`src/rtl/fir_tap_scheduler_pkg.sv`:
```
// Shared types, default parameters and arithmetic helpers for the FIR tap scheduler.
// The saturating round helper is also used by reference models outside the RTL.
package fir_pkg;

    typedef enum logic [2:0] {
        FLUSH,
        IDLE,
        WRITE,
        MAC,
        DRAIN,
        REDUCE,
        OUT
    } fir_state_e;

    localparam int unsigned DEF_DATA_W  = 16;
    localparam int unsigned DEF_TAPS    = 64;
    localparam int unsigned DEF_LANES   = 4;
    localparam int unsigned DEF_ACC_W   = 40;
    localparam int unsigned DEF_MAC_LAT = 2;

    function automatic int unsigned sum_width(input int unsigned acc_w, input int unsigned lanes);
        return acc_w + $clog2(lanes);
    endfunction

    // Round half up by 2^shift, then clamp to a data_w-bit two's complement range.
    function automatic logic signed [63:0] sat_round(input logic signed [63:0] sum,
                                                     input logic [4:0]         shift,
                                                     input int unsigned        data_w);
        logic signed [63:0] v;
        logic signed [63:0] lim;
        v = sum;
        if (shift != 5'd0) begin
            v = v + (64'sd1 <<< (shift - 5'd1));
        end
        v   = v >>> shift;
        lim = 64'sd1 <<< (data_w - 1);
        if (v > lim - 64'sd1) begin
            v = lim - 64'sd1;
        end else if (v < -lim) begin
            v = -lim;
        end
        return v;
    endfunction

endpackage

```
`src/rtl/fir_tap_scheduler_if.sv`:
```
// Sample stream interface: RX samples into the scheduler, filtered samples out to TX.
interface fir_tap_scheduler_if
    import fir_pkg::*;
#(
    parameter int unsigned DATA_W = DEF_DATA_W
);
    logic              in_valid_i;
    logic              in_ready_o;
    logic [DATA_W-1:0] in_data_i;
    logic              out_valid_o;
    logic              out_ready_i;
    logic [DATA_W-1:0] out_data_o;

    modport slave (
        input  in_valid_i, in_data_i, out_ready_i,
        output in_ready_o, out_valid_o, out_data_o
    );

    modport master (
        output in_valid_i, in_data_i, out_ready_i,
        input  in_ready_o, out_valid_o, out_data_o
    );
endinterface

```
`src/rtl/fir_sum_scale.sv`:
```
// Lane reduction, rounding right shift and saturation, registered on en_i.
module fir_sum_scale
    import fir_pkg::*;
#(
    parameter int unsigned DATA_W = DEF_DATA_W,
    parameter int unsigned LANES  = DEF_LANES,
    parameter int unsigned ACC_W  = DEF_ACC_W
) (
    input  logic                   clk_i,
    input  logic                   rst_ni,
    input  logic                   en_i,
    input  logic [4:0]             shift_i,
    input  logic [LANES*ACC_W-1:0] lane_sum_i,
    output logic [DATA_W-1:0]      data_o
);
    localparam int unsigned SUM_W = sum_width(ACC_W, LANES);

    logic signed [SUM_W-1:0] sum;
    logic [DATA_W-1:0]       data_d;
    logic [DATA_W-1:0]       data_q;

    always_comb begin
        sum = '0;
        for (int unsigned l = 0; l < LANES; l++) begin
            sum = sum + SUM_W'(signed'(lane_sum_i[l*ACC_W +: ACC_W]));
        end
        data_d = DATA_W'(sat_round(64'(sum), shift_i, DATA_W));
    end

    always_ff @(posedge clk_i or negedge rst_ni) begin
        if (!rst_ni) begin
            data_q <= '0;
        end else if (en_i) begin
            data_q <= data_d;
        end
    end

    assign data_o = data_q;
endmodule

```
`src/rtl/fir_tap_scheduler.sv`:
```
// Sequencer for the time-multiplexed FIR: history write, N tap steps over LANES MAC lanes,
// pipeline drain, reduce/scale, then output handshake. All outputs come from registers.
module fir_tap_scheduler
    import fir_pkg::*;
#(
    parameter int unsigned DATA_W  = DEF_DATA_W,
    parameter int unsigned TAPS    = DEF_TAPS,
    parameter int unsigned LANES   = DEF_LANES,
    parameter int unsigned ACC_W   = DEF_ACC_W,
    parameter int unsigned MAC_LAT = DEF_MAC_LAT,
    localparam int unsigned N      = TAPS / LANES,
    localparam int unsigned AW     = $clog2(TAPS),
    localparam int unsigned KW     = (N > 1) ? $clog2(N) : 1
) (
    input  logic                   clk_i,
    input  logic                   rst_ni,
    fir_tap_scheduler_if.slave     strm,
    input  logic                   flush_i,
    input  logic [4:0]             cfg_shift_i,
    output logic                   buf_we_o,
    output logic [AW-1:0]          buf_waddr_o,
    output logic [DATA_W-1:0]      buf_wdata_o,
    output logic                   mac_en_o,
    output logic                   mac_clr_o,
    output logic [KW-1:0]          mac_idx_o,
    output logic [AW-1:0]          mac_base_o,
    input  logic [LANES*ACC_W-1:0] lane_sum_i,
    output logic                   busy_o
);
    localparam int unsigned DW = (MAC_LAT > 1) ? $clog2(MAC_LAT) : 1;

    fir_state_e        state_q, state_d;
    logic [AW:0]       cnt_q, cnt_d;
    logic [AW-1:0]     wptr_q, wptr_d;
    logic [KW-1:0]     k_q, k_d;
    logic [DW-1:0]     drn_q, drn_d;
    logic [DATA_W-1:0] sample_q, sample_d;
    logic              buf_we_q, buf_we_d;
    logic [AW-1:0]     buf_waddr_q, buf_waddr_d;
    logic [DATA_W-1:0] buf_wdata_q, buf_wdata_d;
    logic              mac_en_q, mac_en_d;
    logic              mac_clr_q, mac_clr_d;
    logic [KW-1:0]     mac_idx_q, mac_idx_d;
    logic [AW-1:0]     mac_base_q, mac_base_d;
    logic              in_ready_q, in_ready_d;
    logic              out_valid_q, out_valid_d;
    logic              busy_q, busy_d;

    // Each register holds what is visible in the cycle after the edge that loads it, so the
    // FLUSH entry cycle (reset or flush request) issues no write and the 64 writes follow.
    always_comb begin
        state_d     = state_q;
        cnt_d       = cnt_q;
        wptr_d      = wptr_q;
        k_d         = k_q;
        drn_d       = drn_q;
        sample_d    = sample_q;
        buf_we_d    = 1'b0;
        buf_waddr_d = buf_waddr_q;
        buf_wdata_d = buf_wdata_q;
        mac_en_d    = 1'b0;
        mac_clr_d   = 1'b0;
        mac_idx_d   = mac_idx_q;
        mac_base_d  = mac_base_q;
        in_ready_d  = in_ready_q;
        out_valid_d = out_valid_q;
        busy_d      = busy_q;

        case (state_q)
            FLUSH: begin
                if (!cnt_q[AW]) begin
                    buf_we_d    = 1'b1;
                    buf_waddr_d = cnt_q[AW-1:0];
                    buf_wdata_d = '0;
                    cnt_d       = cnt_q + (AW+1)'(1);
                end else begin
                    wptr_d     = '0;
                    in_ready_d = 1'b1;
                    busy_d     = 1'b0;
                    state_d    = IDLE;
                end
            end
            IDLE: begin
                if (flush_i) begin
                    cnt_d      = '0;
                    in_ready_d = 1'b0;
                    busy_d     = 1'b1;
                    state_d    = FLUSH;
                end else if (strm.in_valid_i && in_ready_q) begin
                    sample_d   = strm.in_data_i;
                    in_ready_d = 1'b0;
                    busy_d     = 1'b1;
                    state_d    = WRITE;
                end
            end
            WRITE: begin
                buf_we_d    = 1'b1;
                buf_waddr_d = wptr_q;
                buf_wdata_d = sample_q;
                mac_base_d  = wptr_q;
                wptr_d      = wptr_q + AW'(1);
                k_d         = '0;
                state_d     = MAC;
            end
            MAC: begin
                mac_en_d  = 1'b1;
                mac_idx_d = k_q;
                mac_clr_d = (k_q == '0);
                if (k_q == KW'(N - 1)) begin
                    drn_d   = '0;
                    state_d = (MAC_LAT == 0) ? REDUCE : DRAIN;
                end else begin
                    k_d = k_q + KW'(1);
                end
            end
            DRAIN: begin
                if (drn_q == DW'(MAC_LAT - 1)) begin
                    state_d = REDUCE;
                end else begin
                    drn_d = drn_q + DW'(1);
                end
            end
            REDUCE: begin
                state_d = OUT;
            end
            OUT: begin
                out_valid_d = 1'b1;
                if (out_valid_q && strm.out_ready_i) begin
                    out_valid_d = 1'b0;
                    in_ready_d  = 1'b1;
                    busy_d      = 1'b0;
                    state_d     = IDLE;
                end
            end
            default: begin
                cnt_d   = '0;
                busy_d  = 1'b1;
                state_d = FLUSH;
            end
        endcase
    end

    always_ff @(posedge clk_i or negedge rst_ni) begin
        if (!rst_ni) begin
            state_q     <= FLUSH;
            cnt_q       <= '0;
            wptr_q      <= '0;
            k_q         <= '0;
            drn_q       <= '0;
            sample_q    <= '0;
            buf_we_q    <= 1'b0;
            buf_waddr_q <= '0;
            buf_wdata_q <= '0;
            mac_en_q    <= 1'b0;
            mac_clr_q   <= 1'b0;
            mac_idx_q   <= '0;
            mac_base_q  <= '0;
            in_ready_q  <= 1'b0;
            out_valid_q <= 1'b0;
            busy_q      <= 1'b1;
        end else begin
            state_q     <= state_d;
            cnt_q       <= cnt_d;
            wptr_q      <= wptr_d;
            k_q         <= k_d;
            drn_q       <= drn_d;
            sample_q    <= sample_d;
            buf_we_q    <= buf_we_d;
            buf_waddr_q <= buf_waddr_d;
            buf_wdata_q <= buf_wdata_d;
            mac_en_q    <= mac_en_d;
            mac_clr_q   <= mac_clr_d;
            mac_idx_q   <= mac_idx_d;
            mac_base_q  <= mac_base_d;
            in_ready_q  <= in_ready_d;
            out_valid_q <= out_valid_d;
            busy_q      <= busy_d;
        end
    end

    // Lane sums have settled by the REDUCE edge; the result register updates there.
    fir_sum_scale #(
        .DATA_W (DATA_W),
        .LANES  (LANES),
        .ACC_W  (ACC_W)
    ) u_sum_scale (
        .clk_i      (clk_i),
        .rst_ni     (rst_ni),
        .en_i       (state_q == REDUCE),
        .shift_i    (cfg_shift_i),
        .lane_sum_i (lane_sum_i),
        .data_o     (strm.out_data_o)
    );

    assign strm.in_ready_o  = in_ready_q;
    assign strm.out_valid_o = out_valid_q;
    assign buf_we_o         = buf_we_q;
    assign buf_waddr_o      = buf_waddr_q;
    assign buf_wdata_o      = buf_wdata_q;
    assign mac_en_o         = mac_en_q;
    assign mac_clr_o        = mac_clr_q;
    assign mac_idx_o        = mac_idx_q;
    assign mac_base_o       = mac_base_q;
    assign busy_o           = busy_q;
endmodule

```
`src/flat_wrapper.sv`:
```
// flat-port wrapper written by rule: the top's interface ports become plain ports
module fir_tap_scheduler_flat import fir_pkg::*;
#(
    parameter int unsigned DATA_W  = DEF_DATA_W,
    parameter int unsigned TAPS    = DEF_TAPS,
    parameter int unsigned LANES   = DEF_LANES,
    parameter int unsigned ACC_W   = DEF_ACC_W,
    parameter int unsigned MAC_LAT = DEF_MAC_LAT,
    localparam int unsigned N      = TAPS / LANES,
    localparam int unsigned AW     = $clog2(TAPS),
    localparam int unsigned KW     = (N > 1) ? $clog2(N) : 1
)
  (clk_i, rst_ni, flush_i, cfg_shift_i, buf_we_o, buf_waddr_o, buf_wdata_o, mac_en_o, mac_clr_o, mac_idx_o, mac_base_o, lane_sum_i, busy_o, strm_in_valid_i, strm_in_data_i, strm_out_ready_i, strm_in_ready_o, strm_out_valid_o, strm_out_data_o);
  fir_tap_scheduler_if #(.DATA_W(DATA_W)) strm_i ();
  input  logic clk_i;
  input  logic rst_ni;
  input  logic flush_i;
  input  logic [4:0] cfg_shift_i;
  output logic buf_we_o;
  output logic [AW-1:0] buf_waddr_o;
  output logic [DATA_W-1:0] buf_wdata_o;
  output logic mac_en_o;
  output logic mac_clr_o;
  output logic [KW-1:0] mac_idx_o;
  output logic [AW-1:0] mac_base_o;
  input  logic [LANES*ACC_W-1:0] lane_sum_i;
  output logic busy_o;
  input wire logic [$bits(strm_i.in_valid_i)-1:0] strm_in_valid_i;
  input wire logic [$bits(strm_i.in_data_i)-1:0] strm_in_data_i;
  input wire logic [$bits(strm_i.out_ready_i)-1:0] strm_out_ready_i;
  output wire logic [$bits(strm_i.in_ready_o)-1:0] strm_in_ready_o;
  output wire logic [$bits(strm_i.out_valid_o)-1:0] strm_out_valid_o;
  output wire logic [$bits(strm_i.out_data_o)-1:0] strm_out_data_o;
  assign strm_i.in_valid_i = strm_in_valid_i;
  assign strm_i.in_data_i = strm_in_data_i;
  assign strm_i.out_ready_i = strm_out_ready_i;
  assign strm_in_ready_o = strm_i.in_ready_o;
  assign strm_out_valid_o = strm_i.out_valid_o;
  assign strm_out_data_o = strm_i.out_data_o;
  fir_tap_scheduler #(.DATA_W(DATA_W), .TAPS(TAPS), .LANES(LANES), .ACC_W(ACC_W), .MAC_LAT(MAC_LAT)) u_core (.clk_i(clk_i), .rst_ni(rst_ni), .strm(strm_i), .flush_i(flush_i), .cfg_shift_i(cfg_shift_i), .buf_we_o(buf_we_o), .buf_waddr_o(buf_waddr_o), .buf_wdata_o(buf_wdata_o), .mac_en_o(mac_en_o), .mac_clr_o(mac_clr_o), .mac_idx_o(mac_idx_o), .mac_base_o(mac_base_o), .lane_sum_i(lane_sum_i), .busy_o(busy_o));
endmodule
```
`config.mk`:
```
export PLATFORM = ihp-sg13g2
export DESIGN_NAME = fir_tap_scheduler_flat
export DESIGN_NICKNAME = d
export VERILOG_FILES = /design/src/rtl/fir_tap_scheduler_pkg.sv /design/src/rtl/fir_tap_scheduler_if.sv /design/src/rtl/fir_sum_scale.sv /design/src/rtl/fir_tap_scheduler.sv /design/src/flat_wrapper.sv
export SDC_FILE = /design/constraint.sdc
export NUM_CORES = 1
export LEC_CHECK = 0
export BUFFER_PORTS_ARGS = -buffer_cell sg13g2_buf_2
export CAP_MARGIN = 20
export CORE_AREA = 18 18 251 254
export DETAILED_ROUTE_END_ITERATION = 10
export DIE_AREA = 0 0 269 272
export GPL_ROUTABILITY_DRIVEN = 1
export PLACE_DENSITY = 0.83
export SETUP_SLACK_MARGIN = 0.5
export SLEW_MARGIN = 20
export SYNTH_ARGS = -nofsm -noshare
export SYNTH_HDL_FRONTEND = slang
export SYNTH_SLANG_ARGS = --single-unit
```
`constraint.sdc`:
```
create_clock -name clk_i -period 7 [get_ports clk_i]
set_input_delay 1.4 -clock clk_i [delete_from_list [all_inputs] [get_ports clk_i]]
set_output_delay 1.4 -clock clk_i [all_outputs]
set_load 0.03 [all_outputs]
```
Word level (Yosys, flattened, before mapping)
Cells that the tools add are included.
W data, S select, Z words.
- output and inout bits: 54
- input port bits: 186
- bits in registers: 91
- word-level logic and storage cells: 109
- order comparisons: 2
- bitwise operators: 3
- equality and inequality tests: 15
- $add $sub $neg: 9
- reductions and logical operators: 21
- shifts and indexed selects: 2
- multiplexer cells: 39
- operator list (cell ; number):
    $add A42 B64 Y64 ; 1
    $gt A64 B16 Y1 const B ; 1
    $lt A64 B16 Y1 const B ; 1
    $mux W64 ; 1
    $sshl A2 B5 Y64 const A ; 1
    $sshr A64 B5 Y64 ; 1
    $mux W16 ; 3
    $add A41 B40 Y42 ; 1
    $add A42 B40 Y42 ; 1
    $add A40 B40 Y41 ; 1
    $pmux W16 S2 ; 1
    $pmux W6 S2 ; 2
    $pmux W3 S7 ; 1
    $pmux W7 S3 ; 1
    $mux W3 ; 6
    $mux W1 ; 14
    $mux W7 ; 2
    $mux W6 ; 2
    $reduce_and A2 Y1 ; 5
    $eq A3 B3 Y1 const B ; 3
    $ne A2 B1 Y1 const B ; 4
    $pmux W4 S2 ; 1
    $reduce_and A4 Y1 ; 2
    $add A7 B1 Y7 const B ; 1
    other kinds (24) ; 34

Longest topological paths before layout
Gate-level depths: netlist of the first run.
- depth after elaboration: 9
- gate-level depth with buffers: 44
- gate-level depth less buffers: 28

Modules after synthesis
A second synthesis of the first run with hierarchy kept.
- cells, all modules: 2733
- area, all modules: 32819.8 um2
- modules (own cells, without submodules) (module ; times used ; sequential area each (um2) ; area an instance (um2) ; cells each):
    fir_sum_scale ; 1 ; 783.8 ; 26867.1 ; 2427
    fir_tap_scheduler ; 1 ; 3674.2 ; 5952.6 ; 306

Worst setup path before layout of the first run
OpenSTA, ideal clock, no wires.
- path type: input port to flip-flop
- start: input lane_sum_i[41]
- end: register u_core.u_sum_scale.data_q[0] (netlist: u_core.u_sum_scale.data_o[0])
- library setup time: 0.119 ns
- setup slack: 0.818 ns
- cell stages on the path: 43
- arrival: 6.063 ns
- required time: 6.881 ns
- path buffers: 15
- path through: buf_8 > o21ai_1 > buf_2 > nand3_1 > and3_1 > buf_4 > or3_1 > buf_4 > a221oi_1 > buf_2 > or2_1 > buf_2 > a21oi_2 > or2_1 > buf_2 > nand3b_1 > a221oi_1 > a221oi_1 > [7 not listed] > o21ai_1 > buf_8 > a21o_2 > buf_8 > buf_8 > a21oi_1 > or2_1 > mux4_1 > buf_1 > o21ai_1 > a22oi_1 > nor4_2 > nand4_1 > nor4_2 > a21oi_2 > buf_8 > nand2b_1 > a21o_1
- longest elaborated chain between the ends: 9
- elaborated cells on any way between the ends: 10
- classes of those cells: 4 x add/sub; 2 x order compare; 1 x shift; 3 x mux
- ends and longest elaborated chain (what ; RTL line ; RTL):
    start, declared ; flat_wrapper.sv:26 ; input logic [LANES*ACC_W-1:0] lane_sum_i;
    $add A40 B40 Y41 * ; fir_sum_scale.sv:25 ; sum = sum + SUM_W'(signed'(lane_sum_i[l*ACC_W +: ACC_W]));
    $add A41 B40 Y42 * ; fir_sum_scale.sv:25 ;
    $add A42 B40 Y42 * ; fir_sum_scale.sv:25 ;
    $add A42 B64 Y64 ; fir_tap_scheduler_pkg.sv:33 ; v = v + (64'sd1 <<< (shift - 5'd1));
    $mux W64 * ; fir_tap_scheduler_pkg.sv:32 ; if (shift != 5'd0) begin
    $sshr A64 B5 Y64 * ; fir_tap_scheduler_pkg.sv:35 ; v = v >>> shift;
    $lt A64 B16 Y1 ; fir_tap_scheduler_pkg.sv:39 ; end else if (v < -lim) begin
    $mux W16 ; fir_tap_scheduler_pkg.sv:39 ;
    $mux W16 * ; fir_tap_scheduler_pkg.sv:37 ; if (v > lim - 64'sd1) begin
    end signal, assigned ; fir_sum_scale.sv:34 ; data_q <= data_d;
    end, declared ; fir_sum_scale.sv:20 ; logic [DATA_W-1:0] data_q;
Mark *: on every way between the ends. The rest lies on a longest branch, timed or not.
A chain may end at the register's enable or synchronous reset.

Worst setup path after layout of the first run
- start: input lane_sum_i[82]
- end: register u_core.u_sum_scale.data_q[5] (netlist: u_core.u_sum_scale.data_o[5])
- longest elaborated chain between the ends: 8
- elaborated cells on any way between the ends: 9
- classes of those cells: 3 x add/sub; 2 x order compare; 1 x shift; 3 x mux
- ends and longest elaborated chain (what ; RTL line):
    $add A41 B40 Y42 * ; fir_sum_scale.sv:25
    $add A42 B40 Y42 * ; fir_sum_scale.sv:25
    $add A42 B64 Y64 ; fir_tap_scheduler_pkg.sv:33
    $mux W64 * ; fir_tap_scheduler_pkg.sv:32
    $sshr A64 B5 Y64 * ; fir_tap_scheduler_pkg.sv:35
    $lt A64 B16 Y1 ; fir_tap_scheduler_pkg.sv:39
    $mux W16 ; fir_tap_scheduler_pkg.sv:39
    $mux W16 * ; fir_tap_scheduler_pkg.sv:37
Marked as above.

==> results of run 1 <==
## sequential cells by signal, indices dropped and copies added, names as in the netlist
register,flops
u_core.buf_waddr_o,6
u_core.buf_wdata_o,16
u_core.buf_we_o,1
u_core.busy_o,1
u_core.cnt_q,7
u_core.drn_q,1
u_core.k_q,4
u_core.mac_base_o,6
u_core.mac_clr_o,1
u_core.mac_en_o,1
u_core.mac_idx_o,4
u_core.sample_q,16
u_core.state_q,3
u_core.strm.in_ready_o,1
u_core.strm.out_valid_o,1
u_core.u_sum_scale.data_o,16
u_core.wptr_q,6
## what timing repair did
item | in CTS | in global routing
setup endpoints to repair | 15 | 15
resized for setup | 1 | 49
setup buffers | 8 | 106
pin swaps | 7 | 89
cloned | 0 | 0
## worst reg2reg max path: stages, from the launching register on
cell and delay (ns):
dfrbpq_1 0.23, or2_1 0.19, nor4_1 0.50, buf_1 0.28, buf_1 0.18, buf_1 0.20
o21ai_1 0.09
## synth_stat cells, types with 55 or more instances
master / n / share of area, %
a21oi_1: 232 / 6.8
xnor2_1: 196 / 9.2
inv_1: 111 / 1.9
a221oi_1: 79 / 3.7
nor3_1: 60 / 1.8
nand2b_1: 60 / 1.8
or2_1: 83 / 2.4
o21ai_1: 306 / 8.9
a21o_1: 82 / 3.4
nand3_1: 111 / 3.2
xor2_1: 70 / 3.3
buf_1: 260 / 6.1
nor2_1: 278 / 6.5
and2_1: 103 / 3.0
a22oi_1: 55 / 1.9
nand2_1: 313 / 7.3
dfrbpq_1: 91 / 14
mux2_1: 56 / 3.3
## report_power, final
group / switching [mW] / internal (mW) / total (mW)
logic: 1.80 / 1.21 / 3.01
registers: 0.0723 / 1.00 / 1.07
clock network: 0.152 / 0.344 / 0.496
total: 2.02 / 2.56 / 4.58
## cells in the final DEF, fill, tap and decap left out, drive strengths merged, types with 10 or more instances in the layout
| master | Yosys | routed |
|---|---|---|
| or3 | 14 | 14 |
| a22oi | 55 | 55 |
| nand4 | 36 | 36 |
| mux4 | 11 | 11 |
| or2 | 83 | 83 |
| nand3 | 111 | 111 |
| nand2 | 314 | 314 |
| and4 | 10 | 10 |
| nor2b | 29 | 29 |
| a221oi | 79 | 79 |
| nand2b | 60 | 60 |
| o21ai | 306 | 306 |
| a21oi | 237 | 237 |
| nor3 | 61 | 61 |
| and3 | 41 | 41 |
| nor4 | 33 | 33 |
| and2 | 103 | 103 |
| nand3b | 14 | 14 |
| mux2 | 56 | 56 |
| inv | 111 | 116 |
| buf | 320 | 532 |
| dfrbpq | 91 | 91 |
| xnor2 | 196 | 196 |
| nor2 | 279 | 279 |
| xor2 | 70 | 70 |
| a21o | 84 | 84 |
## final timing paths
check | startpoint | slack [ns] | cells past startpoint | endpoint
max in group asynchronous | rst_ni | 4.69 | 5 | u_core.buf_wdata_o[4]
min in group asynchronous | rst_ni | 1.34 | 1 | u_core.buf_wdata_o[12]
worst max register to register | u_core.state_q[1] | 5.21 | 6 | u_core.sample_q[1]
worst min-delay path | u_core.u_sum_scale.data_o[15] | 0.28 | 2 | u_core.u_sum_scale.data_o[15]
worst min register to register | u_core.u_sum_scale.data_o[15] | 0.28 | 2 | u_core.u_sum_scale.data_o[15]
worst max-delay path | lane_sum_i[82] | 0.57 | 37 | u_core.u_sum_scale.data_o[5]
## metrics by stage
step	std cells	power, mW	TNS [ns]	util, %
2_1_floorplan	2811	3.30	0	-
3_3_place_gp	2892	3.77	0	58.4
3_5_place_dp	2892	3.87	-0.137	58.4
4_1_cts	2922	4.39	0	60.0
5_1_grt	3028	4.89	0	62.0
6_report	3028	4.58	0	62.0
## cell families after synthesis
kind of cell / after synthesis
AOI/OAI and AO/OA: 761
muxes: 67
DFF: 91
and+or+nand+nor: 1195
xor gates and xnor gates: 266
buffers and inverters: 431
## cell type report
class	instances	area (sq um)	share of cell area, %
Sequential cell	91	4460	13.2
Multi-Input combinational cell	2289	23500	69.6
Timing Repair Buffer	515	4410	13.1
Clock inverter	5	27.2	0.0806
Inverter	111	608	1.80
Clock buffer	17	749	2.22
## layer usage
| metal | vias up | track usage [%] | part of all wire [%] |
|---|---|---|---|
| Metal1 | 10100 | - | - |
| Metal2 | 9039 | 30.0 | 50 |
| Metal3 | 1040 | 17.8 | 42 |
| Metal4 | 10 | 0.596 | 8.0 |
| Metal5 | - | 0 | 0.070 |
==> impl_metrics.json, run 1 <==
{
  "status": "finished, violations left",
  "violations": "fanout limit",
  "fin_area_sq_mm": 0.0338,
  "cts_tree": "built",
  "routed_wire_length_per_instance_um": 23.2,
  "hold_viol_final": 0,
  "dpl-instance-area_sq_mm": 0.0318,
  "dpl.hpwl_um": 57000,
  "drc": 0,
  "grt_pass1_vias": 18600,
  "cp.arrival_ns": 6.60,
  "die_y_um": 272,
  "drtIter0Drc": 1548,
  "leakage_nw": 1470,
  "drive_above_1_share_pct": 10.9,
  "layout.nets": 3211,
  "numCtsBuffers": 17,
  "finalClockSkew_ns": 0.00776,
  "drtAntennaViolNets": 0,
  "irDropWorstVdd_v": 0.00246,
  "synth-simple-area-share_pct": 33.2,
  "critPathMaxFanout": 6,
  "row_count": 62,
  "min_period_over_period_pct": 91.8,
  "critical-path-slowest-cell": "a221oi_1",
  "drt-metal2-wl_um": 35200,
  "synth.distinct_cells": 37,
  "maxCapViolations": 0,
  "min_path_type": "register to register",
  "path_class": "primary input to register",
  "num_tap_cells": 0,
  "pwr_density_cell_mw_per_mm2": 136,
  "final_max_slew_viol_count": 0,
  "setup_ws_ns": 0.574,
  "die_x_um": 269,
  "wl_um": 70300,
  "port_buffers": 239,
  "core-area_sq_mm": 0.0544,
  "die_area_sq_mm": 0.0732,
  "dr.pass1.iters": 5,
  "cp.buffers_inverters": 10,
  "areaGrowthSynthToFinish_pct": 8.78,
  "clockRootBuffer": "buf_8",
  "cts.path.max_buffers": 2,
  "gr-usage-all-layers_pct": 11.7,
  "rsz0062_at_grt": "no",
  "max_slew_margin_pct": 76.8,
  "ys_seq_elements": 91,
  "syn_inst": 2811,
  "synth_area_sq_mm": 0.0310,
  "place_ws_ns": -0.0282,
  "htree_levels": 4,
  "synth_comb_area_leader": "simple AND/OR/NAND/NOR gates",
  "diodes": 0,
  "worst_pin_slew_ns": 0.581,
  "start_kind": "primary input",
  "synth-main-ff-cell": "dfrbpq_1",
  "setup_viol": 0,
  "clk_pin_slew_ns": 0.03,
  "whs_ns": 0.283,
  "worstPathRequired_ns": 7.17,
  "synthXorXnorAreaFrac_pct": 12.4,
  "via_count": 20200,
  "path_delay_family": "compound AO/OA/AOI/OAI gates",
  "insertion_delay_ns": 0.30,
  "dr_wl_metal4_um": 5630,
  "cts_num_sinks": 91,
  "max_stage_delay_ns": 0.27,
  "globalRouteOverflowTotal": 0,
  "grt_pass1_wl_um": 110000,
  "yosys_warnings": 1,
  "vias_per_cell": 6.66,
  "synth-compound-area-share_pct": 25.0,
  "wl_metal3_um": 29400,
  "end_kind": "register",
  "fillers": 3011,
  "avgSynthCellArea_sq_um": 11.0,
  "ys_seq_area_share_pct": 14.4,
  "floorplan.initialDensity_pct": 57.0,
  "min_period_ns": 6.43,
  "antenna_found_initial": 0,
  "syn_nets": 2997,
  "drv_fanout": 1,
  "hold_buffers": 0,
  "gp_congestion": 0.582,
  "ioPinCount": 240,
  "fmax_mhz": 156,
  "grt_start_max_net_pins": 17,
  "worst_path_most_repeated_cell": "a221oi_1",
  "synth.area.mux_share_pct": 4.62
}
Note: power is estimated with default switching activity, not from simulation.
==> run 2, diff against run 1 <==
--- a/config.mk
+++ b/config.mk
@@ -12,7 +12,7 @@
 export DIE_AREA = 0 0 269 272
 export GPL_ROUTABILITY_DRIVEN = 1
 export PLACE_DENSITY = 0.83
-export SETUP_SLACK_MARGIN = 0.5
+export SETUP_SLACK_MARGIN = 0.05
 export SLEW_MARGIN = 20
 export SYNTH_ARGS = -nofsm -noshare
 export SYNTH_HDL_FRONTEND = slang
==> constraint.sdc (replaced) <==
create_clock -name clk_i -period 7 [get_ports clk_i]
set_input_delay 2.1 -clock clk_i [delete_from_list [all_inputs] [get_ports clk_i]]
set_output_delay 2.1 -clock clk_i [all_outputs]
set_load 0.03 [all_outputs]
==> run 2 against run 1 <==
Clock skew up 0.0025 ns. The flow still finishes with violations (fanout limit). Count of clock-buffer cells in the layout unchanged. Critical path depth down 2. Critical endpoint unchanged. Combinational power up 4%. First-iteration DRC count down 8.0%. Die area unchanged. Critical path type unchanged.
==> impl_metrics.json, run 2 (synthesis gave the netlist of run 1 again) <==
{
  "dpl-instance-area_sq_mm": 0.0332,
  "clockRootBuffer": "buf_8",
  "drtIter0Drc": 1424,
  "cts_tree": "built",
  "gp_congestion": 0.561,
  "dr.pass1.iters": 5,
  "finalClockSkew_ns": 0.0102,
  "globalRouteOverflowTotal": 0,
  "max_stage_delay_ns": 0.27,
  "hold_viol_final": 0,
  "leakage_nw": 1430,
  "setup_viol": 0,
  "fin_area_sq_mm": 0.0345,
  "seqCellArea_sq_mm": 0.00446,
  "final_max_slew_viol_count": 0,
  "fin_util_pct": 63.3,
  "grt_pass1_vias": 19000,
  "violations": "fanout limit",
  "layout.nets": 3323,
  "irDropWorstVdd_v": 0.00347,
  "multi_input_area_sq_mm": 0.0234,
  "final_cell_mix": "buf_1 (355), nand2_1 (312), o21ai_1 (306)",
  "core-area_sq_mm": 0.0544,
  "path_delay_family": "compound AO/OA/AOI/OAI gates",
  "ioPinCount": 240,
  "die_y_um": 272,
  "vias_per_cell": 6.47,
  "numCtsBuffers": 17,
  "total_power_mw": 4.70,
  "drv_fanout": 1,
  "die_area_sq_mm": 0.0732,
  "wl_metal3_um": 29100,
  "start_kind": "primary input",
  "drive_above_1_share_pct": 10.0,
  "fillers": 2978,
  "worst_path_most_repeated_cell": "a221oi_1",
  "drt-metal2-wl_um": 36300,
  "rsz0062_at_grt": "yes",
  "path_class": "primary input to register",
  "cp.buffers_inverters": 7,
  "via_count": 20300,
  "diodes": 0,
  "highest_layer": "Metal5",
  "fmax_mhz": 143,
  "status": "finished, violations left",
  "min_period_over_period_pct": 99.6,
  "min_path_type": "register to register",
  "wl_um": 70500,
  "worstPathRequired_ns": 7.17,
  "end_kind": "register",
  "min_period_ns": 6.97,
  "worst_pin_slew_ns": 0.603,
  "max_slew_margin_pct": 76.0,
  "htree_levels": 4,
  "port_buffers": 239,
  "whs_ns": 0.285,
  "drc": 0,
  "dr_wl_metal4_um": 5050,
  "dpl.hpwl_um": 58700,
  "hold_buffers": 0,
  "num_tap_cells": 0,
  "antenna_found_initial": 0,
  "cts.path.max_buffers": 2,
  "die_x_um": 269,
  "routed_wire_length_per_instance_um": 22.5,
  "drtAntennaViolNets": 0,
  "maxCapViolations": 0,
  "grt_pass1_wl_um": 112000,
  "gr-usage-all-layers_pct": 12.0,
  "grt_start_max_net_pins": 17,
  "cp.arrival_ns": 7.15,
  "pwr_density_cell_mw_per_mm2": 136,
  "critical-path-slowest-cell": "a221oi_1",
  "insertion_delay_ns": 0.30,
  "clk_pin_slew_ns": 0.03,
  "floorplan.initialDensity_pct": 57.0,
  "areaGrowthSynthToFinish_pct": 11.0,
  "critPathMaxFanout": 8,
  "layout_commonest_cell": "buf_1",
  "row_count": 62,
  "cts_num_sinks": 91
}
==> run 2: changes by cell type in the layout (fill, tap and decap cells not counted), moves of 3 or more <==
cell,before,now
nor4_2,11,5
nor4_1,22,28
buf_2,255,258
a21oi_1,226,229
buf_8,11,8
buf_1,243,355
nand2_2,5,2
nand2_1,309,312
a21oi_2,11,8
==> run 2: final timing paths <==
kind                            cells after the start                start                           end  slack [ns]
worst max-delay path                               35       lane_sum_i[81]  u_core.u_sum_scale.data_o[5]        0.03
worst min-delay path                                2  u_core.mac_idx_o[2]           u_core.mac_idx_o[2]        0.28
worst max register to register                      8    u_core.state_q[1]            u_core.sample_q[3]        4.99
worst min register to register                      2  u_core.mac_idx_o[2]           u_core.mac_idx_o[2]        0.28
max in group asynchronous                           5               rst_ni            u_core.sample_q[4]        4.11
min in group asynchronous                           1               rst_ni         u_core.buf_waddr_o[3]        2.02
==> run 2: per-stage QoR <==
stage	TNS [ns]	cells	setup WS, ns
finish	0	3140	0.0272
global route	-2.94	3140	-0.245
floorplan	0	2811	0.118
global placement	0	3077	0.0646
CTS	0	3099	0.110
detailed placement	-2.14	3077	-0.170
==> run 2: report_power, final <==
group | internal (mW) | switching [mW]
registers | 1.00 | 0.0761
logic | 1.29 | 1.84
clock network | 0.344 | 0.155
total | 2.63 | 2.07
==> run 2: worst reg2reg max path, stage delays in order (launching register included) <==
cell and delay (ns):
dfrbpq_1 0.22, or2_1 0.18, nor4_1 0.51, buf_1 0.27, buf_1 0.19, buf_1 0.19
buf_1 0.19, nand2_1 0.09, o21ai_1 0.04
==> run 2: cell type report <==
class	instances	share of cell area (%)
multi-input cells	2289	67.9
repair buffers	627	15.1
flip-flops and latches	91	12.9
clock buffers	17	2.17
inverters	111	1.76
clock inverters	5	0.0790
==> run 2: metal layers <==
| metal | vias to the layer above | global-route usage [%] |
|---|---|---|
| Metal4 | 12 | 0.846 |
| Metal2 | 9092 | 31.2 |
| Metal3 | 923 | 17.7 |
| Metal1 | 10300 | - |
| Metal5 | - | 0 |
==> run 2: repair_timing <==
item,in CTS,in global routing
setup buffers,0,42
gates resized for setup,0,29
endpoints found under the setup margin,0,15
==> run 3, diff against run 2 <==
==> constraint.sdc (replaced) <==
create_clock -name clk_i -period 7 [get_ports clk_i]
set_input_delay 1.75 -clock clk_i [delete_from_list [all_inputs] [get_ports clk_i]]
set_output_delay 1.75 -clock clk_i [all_outputs]
set_load 0.03 [all_outputs]
==> run 3 against run 2 <==
The run still ends with fanout limit unresolved. Setup slack gained 0.27 ns. Via count shrank 2.0%. Wire length shrank 1.9%. Die area is the same. Utilization shrank 2.4 points. Sequential power is essentially flat. Sequential cell count is the same. Cell count shrank 4.8%. First-iteration DRC count grew 12%. Count of clock-buffer cells in the layout is the same. Sequential share of layout area grew 0.50 points. Combinational power shrank 6%.
==> impl_metrics.json, run 3 (synthesis gave the netlist of run 1 again) <==
{
  "whs_ns": 0.284,
  "final_max_slew_viol_count": 0,
  "hold_viol_final": 0,
  "cts.path.max_buffers": 2,
  "routed_wire_length_per_instance_um": 23.1,
  "areaGrowthSynthToFinish_pct": 6.89,
  "dr.pass1.iters": 5,
  "worst_path_most_repeated_cell": "buf_1",
  "gr-usage-all-layers_pct": 11.8,
  "fillers": 3031,
  "die_y_um": 272,
  "grt_start_max_net_pins": 17,
  "max_stage_delay_ns": 0.25,
  "end_kind": "register",
  "ioPinCount": 240,
  "grt_pass1_wl_um": 110000,
  "gp_congestion": 0.564,
  "violations": "fanout limit",
  "min_period_over_period_pct": 95.7,
  "num_tap_cells": 0,
  "dpl.hpwl_um": 57600,
  "antenna_found_initial": 0,
  "clk_pin_slew_ns": 0.03,
  "layout.nets": 3173,
  "numCtsBuffers": 17,
  "worstPathRequired_ns": 7.18,
  "finalClockSkew_ns": 0.0172,
  "status": "finished, violations left",
  "max_slew_margin_pct": 80.8,
  "via_count": 19900,
  "port_buffers": 239,
  "path_delay_family": "compound AO/OA/AOI/OAI gates",
  "power.share.switching_pct": 44.3,
  "wl_um": 69100,
  "layout_commonest_cell": "nand2_1",
  "pwr_density_cell_mw_per_mm2": 136,
  "drc": 0,
  "cts_tree": "built",
  "total_power_mw": 4.51,
  "power.share.clock_pct": 11.0,
  "drtAntennaViolNets": 0,
  "grt_pass1_vias": 18500,
  "grtUsagemetal2_pct": 30.5,
  "path_class": "primary input to register",
  "floorplan.initialDensity_pct": 57.0,
  "die_x_um": 269,
  "worst_pin_slew_ns": 0.481,
  "maxCapViolations": 0,
  "irDropWorstVdd_v": 0.00570,
  "fmax_mhz": 149,
  "setup_viol": 0,
  "row_count": 62,
  "grt-busiest-layer": "Metal2",
  "cp.buffers_inverters": 10,
  "min_period_ns": 6.70,
  "intPower_mw": 2.51,
  "core-area_sq_mm": 0.0544,
  "cp.arrival_ns": 6.88,
  "drtIter0Drc": 1594,
  "start_kind": "primary input",
  "metal4_usage_pct": 0.542,
  "insertion_delay_ns": 0.30,
  "critical-path-slowest-cell": "a221oi_1",
  "cts_num_sinks": 91,
  "use_metal3_pct": 17.7,
  "diodes": 0,
  "power.switching_mw": 2.00,
  "comb_power_share_pct": 65.2,
  "htree_levels": 4,
  "min_path_type": "register to register",
  "clockRootBuffer": "buf_8",
  "pwr-share-seq_pct": 23.8,
  "final_cell_mix": "nand2_1 (313), o21ai_1 (306), nor2_1 (278)",
  "vias_per_cell": 6.66,
  "leakage_nw": 1500,
  "globalRouteOverflowTotal": 0,
  "drive_above_1_share_pct": 9.77,
  "critPathMaxFanout": 6,
  "die_area_sq_mm": 0.0732,
  "drv_fanout": 1
}
run 3: changes by cell type in the layout (fill, tap and decap cells not counted), sizes merged:
cell	change
buf	-150
run 3: timing repair:
item / in CTS / in global routing
resized for setup: 0 / 7
hold buffers: 0 / 0
setup endpoints to repair: 0 / 15
setup buffers: 0 / 36
run 3: final timing paths:
check / start / to / slack, ns / depth (start not counted)
hold reg to reg: u_core.mac_idx_o[2] / u_core.mac_idx_o[2] / 0.28 / 2
min in group asynchronous: rst_ni / u_core.mac_base_o[3] / 1.69 / 1
hold / removal: u_core.mac_idx_o[2] / u_core.mac_idx_o[2] / 0.28 / 2
setup reg to reg: u_core.state_q[1] / u_core.sample_q[0] / 5.30 / 6
max in group asynchronous: rst_ni / u_core.sample_q[4] / 4.54 / 4
setup / recovery: lane_sum_i[42] / u_core.u_sum_scale.data_o[5] / 0.30 / 38
run 3: metrics by stage:
stage          setup TNS, ns  area [sq um]  setup WS (ns)  util, %  cells
2_1_floorplan              0         31000          0.468        -   2811
3_3_place_gp               0         32100          0.211     58.9   2932
3_5_place_dp               0         32100         0.0868     58.9   2932
4_1_cts                    0         32900          0.355     60.4   2954
5_1_grt             -0.00519         33200       -0.00519     60.9   2990
6_report                   0         33200          0.302     60.9   2990
run 3: layout make-up:
| class | count | area (sq um) | share of cell area, % |
|---|---|---|---|
| Multi-Input combinational cell | 2289 | 23400 | 70.5 |
| Clock inverter | 5 | 27.2 | 0.0820 |
| Timing Repair Buffer | 477 | 3950 | 11.9 |
| Inverter | 111 | 604 | 1.82 |
| Sequential cell | 91 | 4460 | 13.4 |
| Clock buffer | 17 | 749 | 2.26 |
run 3: layer usage:
layer / up-vias / wire [um]
Metal4: 11 / 5230
Metal1: 10000 / -
Metal3: 968 / 29100
Metal2: 8932 / 34800
Metal5: - / 68
run 3: worst reg2reg max path: stages, from the launching register on:
cell and delay (ns):
dfrbpq_1 0.22, or2_1 0.19, nor4_1 0.42, buf_1 0.27
buf_1 0.19, buf_1 0.19, o21ai_1 0.09
run 3: power by group through the flow:
stage          clock, mW  combinational, mW  sequential (mW)
4_1_cts            0.501               2.86             1.08
5_1_grt            0.521               3.22             1.09
6_report           0.497               2.94             1.07
2_1_floorplan          0               2.14             1.16
3_5_place_dp           0               2.84             1.08
3_3_place_gp           0               2.75             1.07
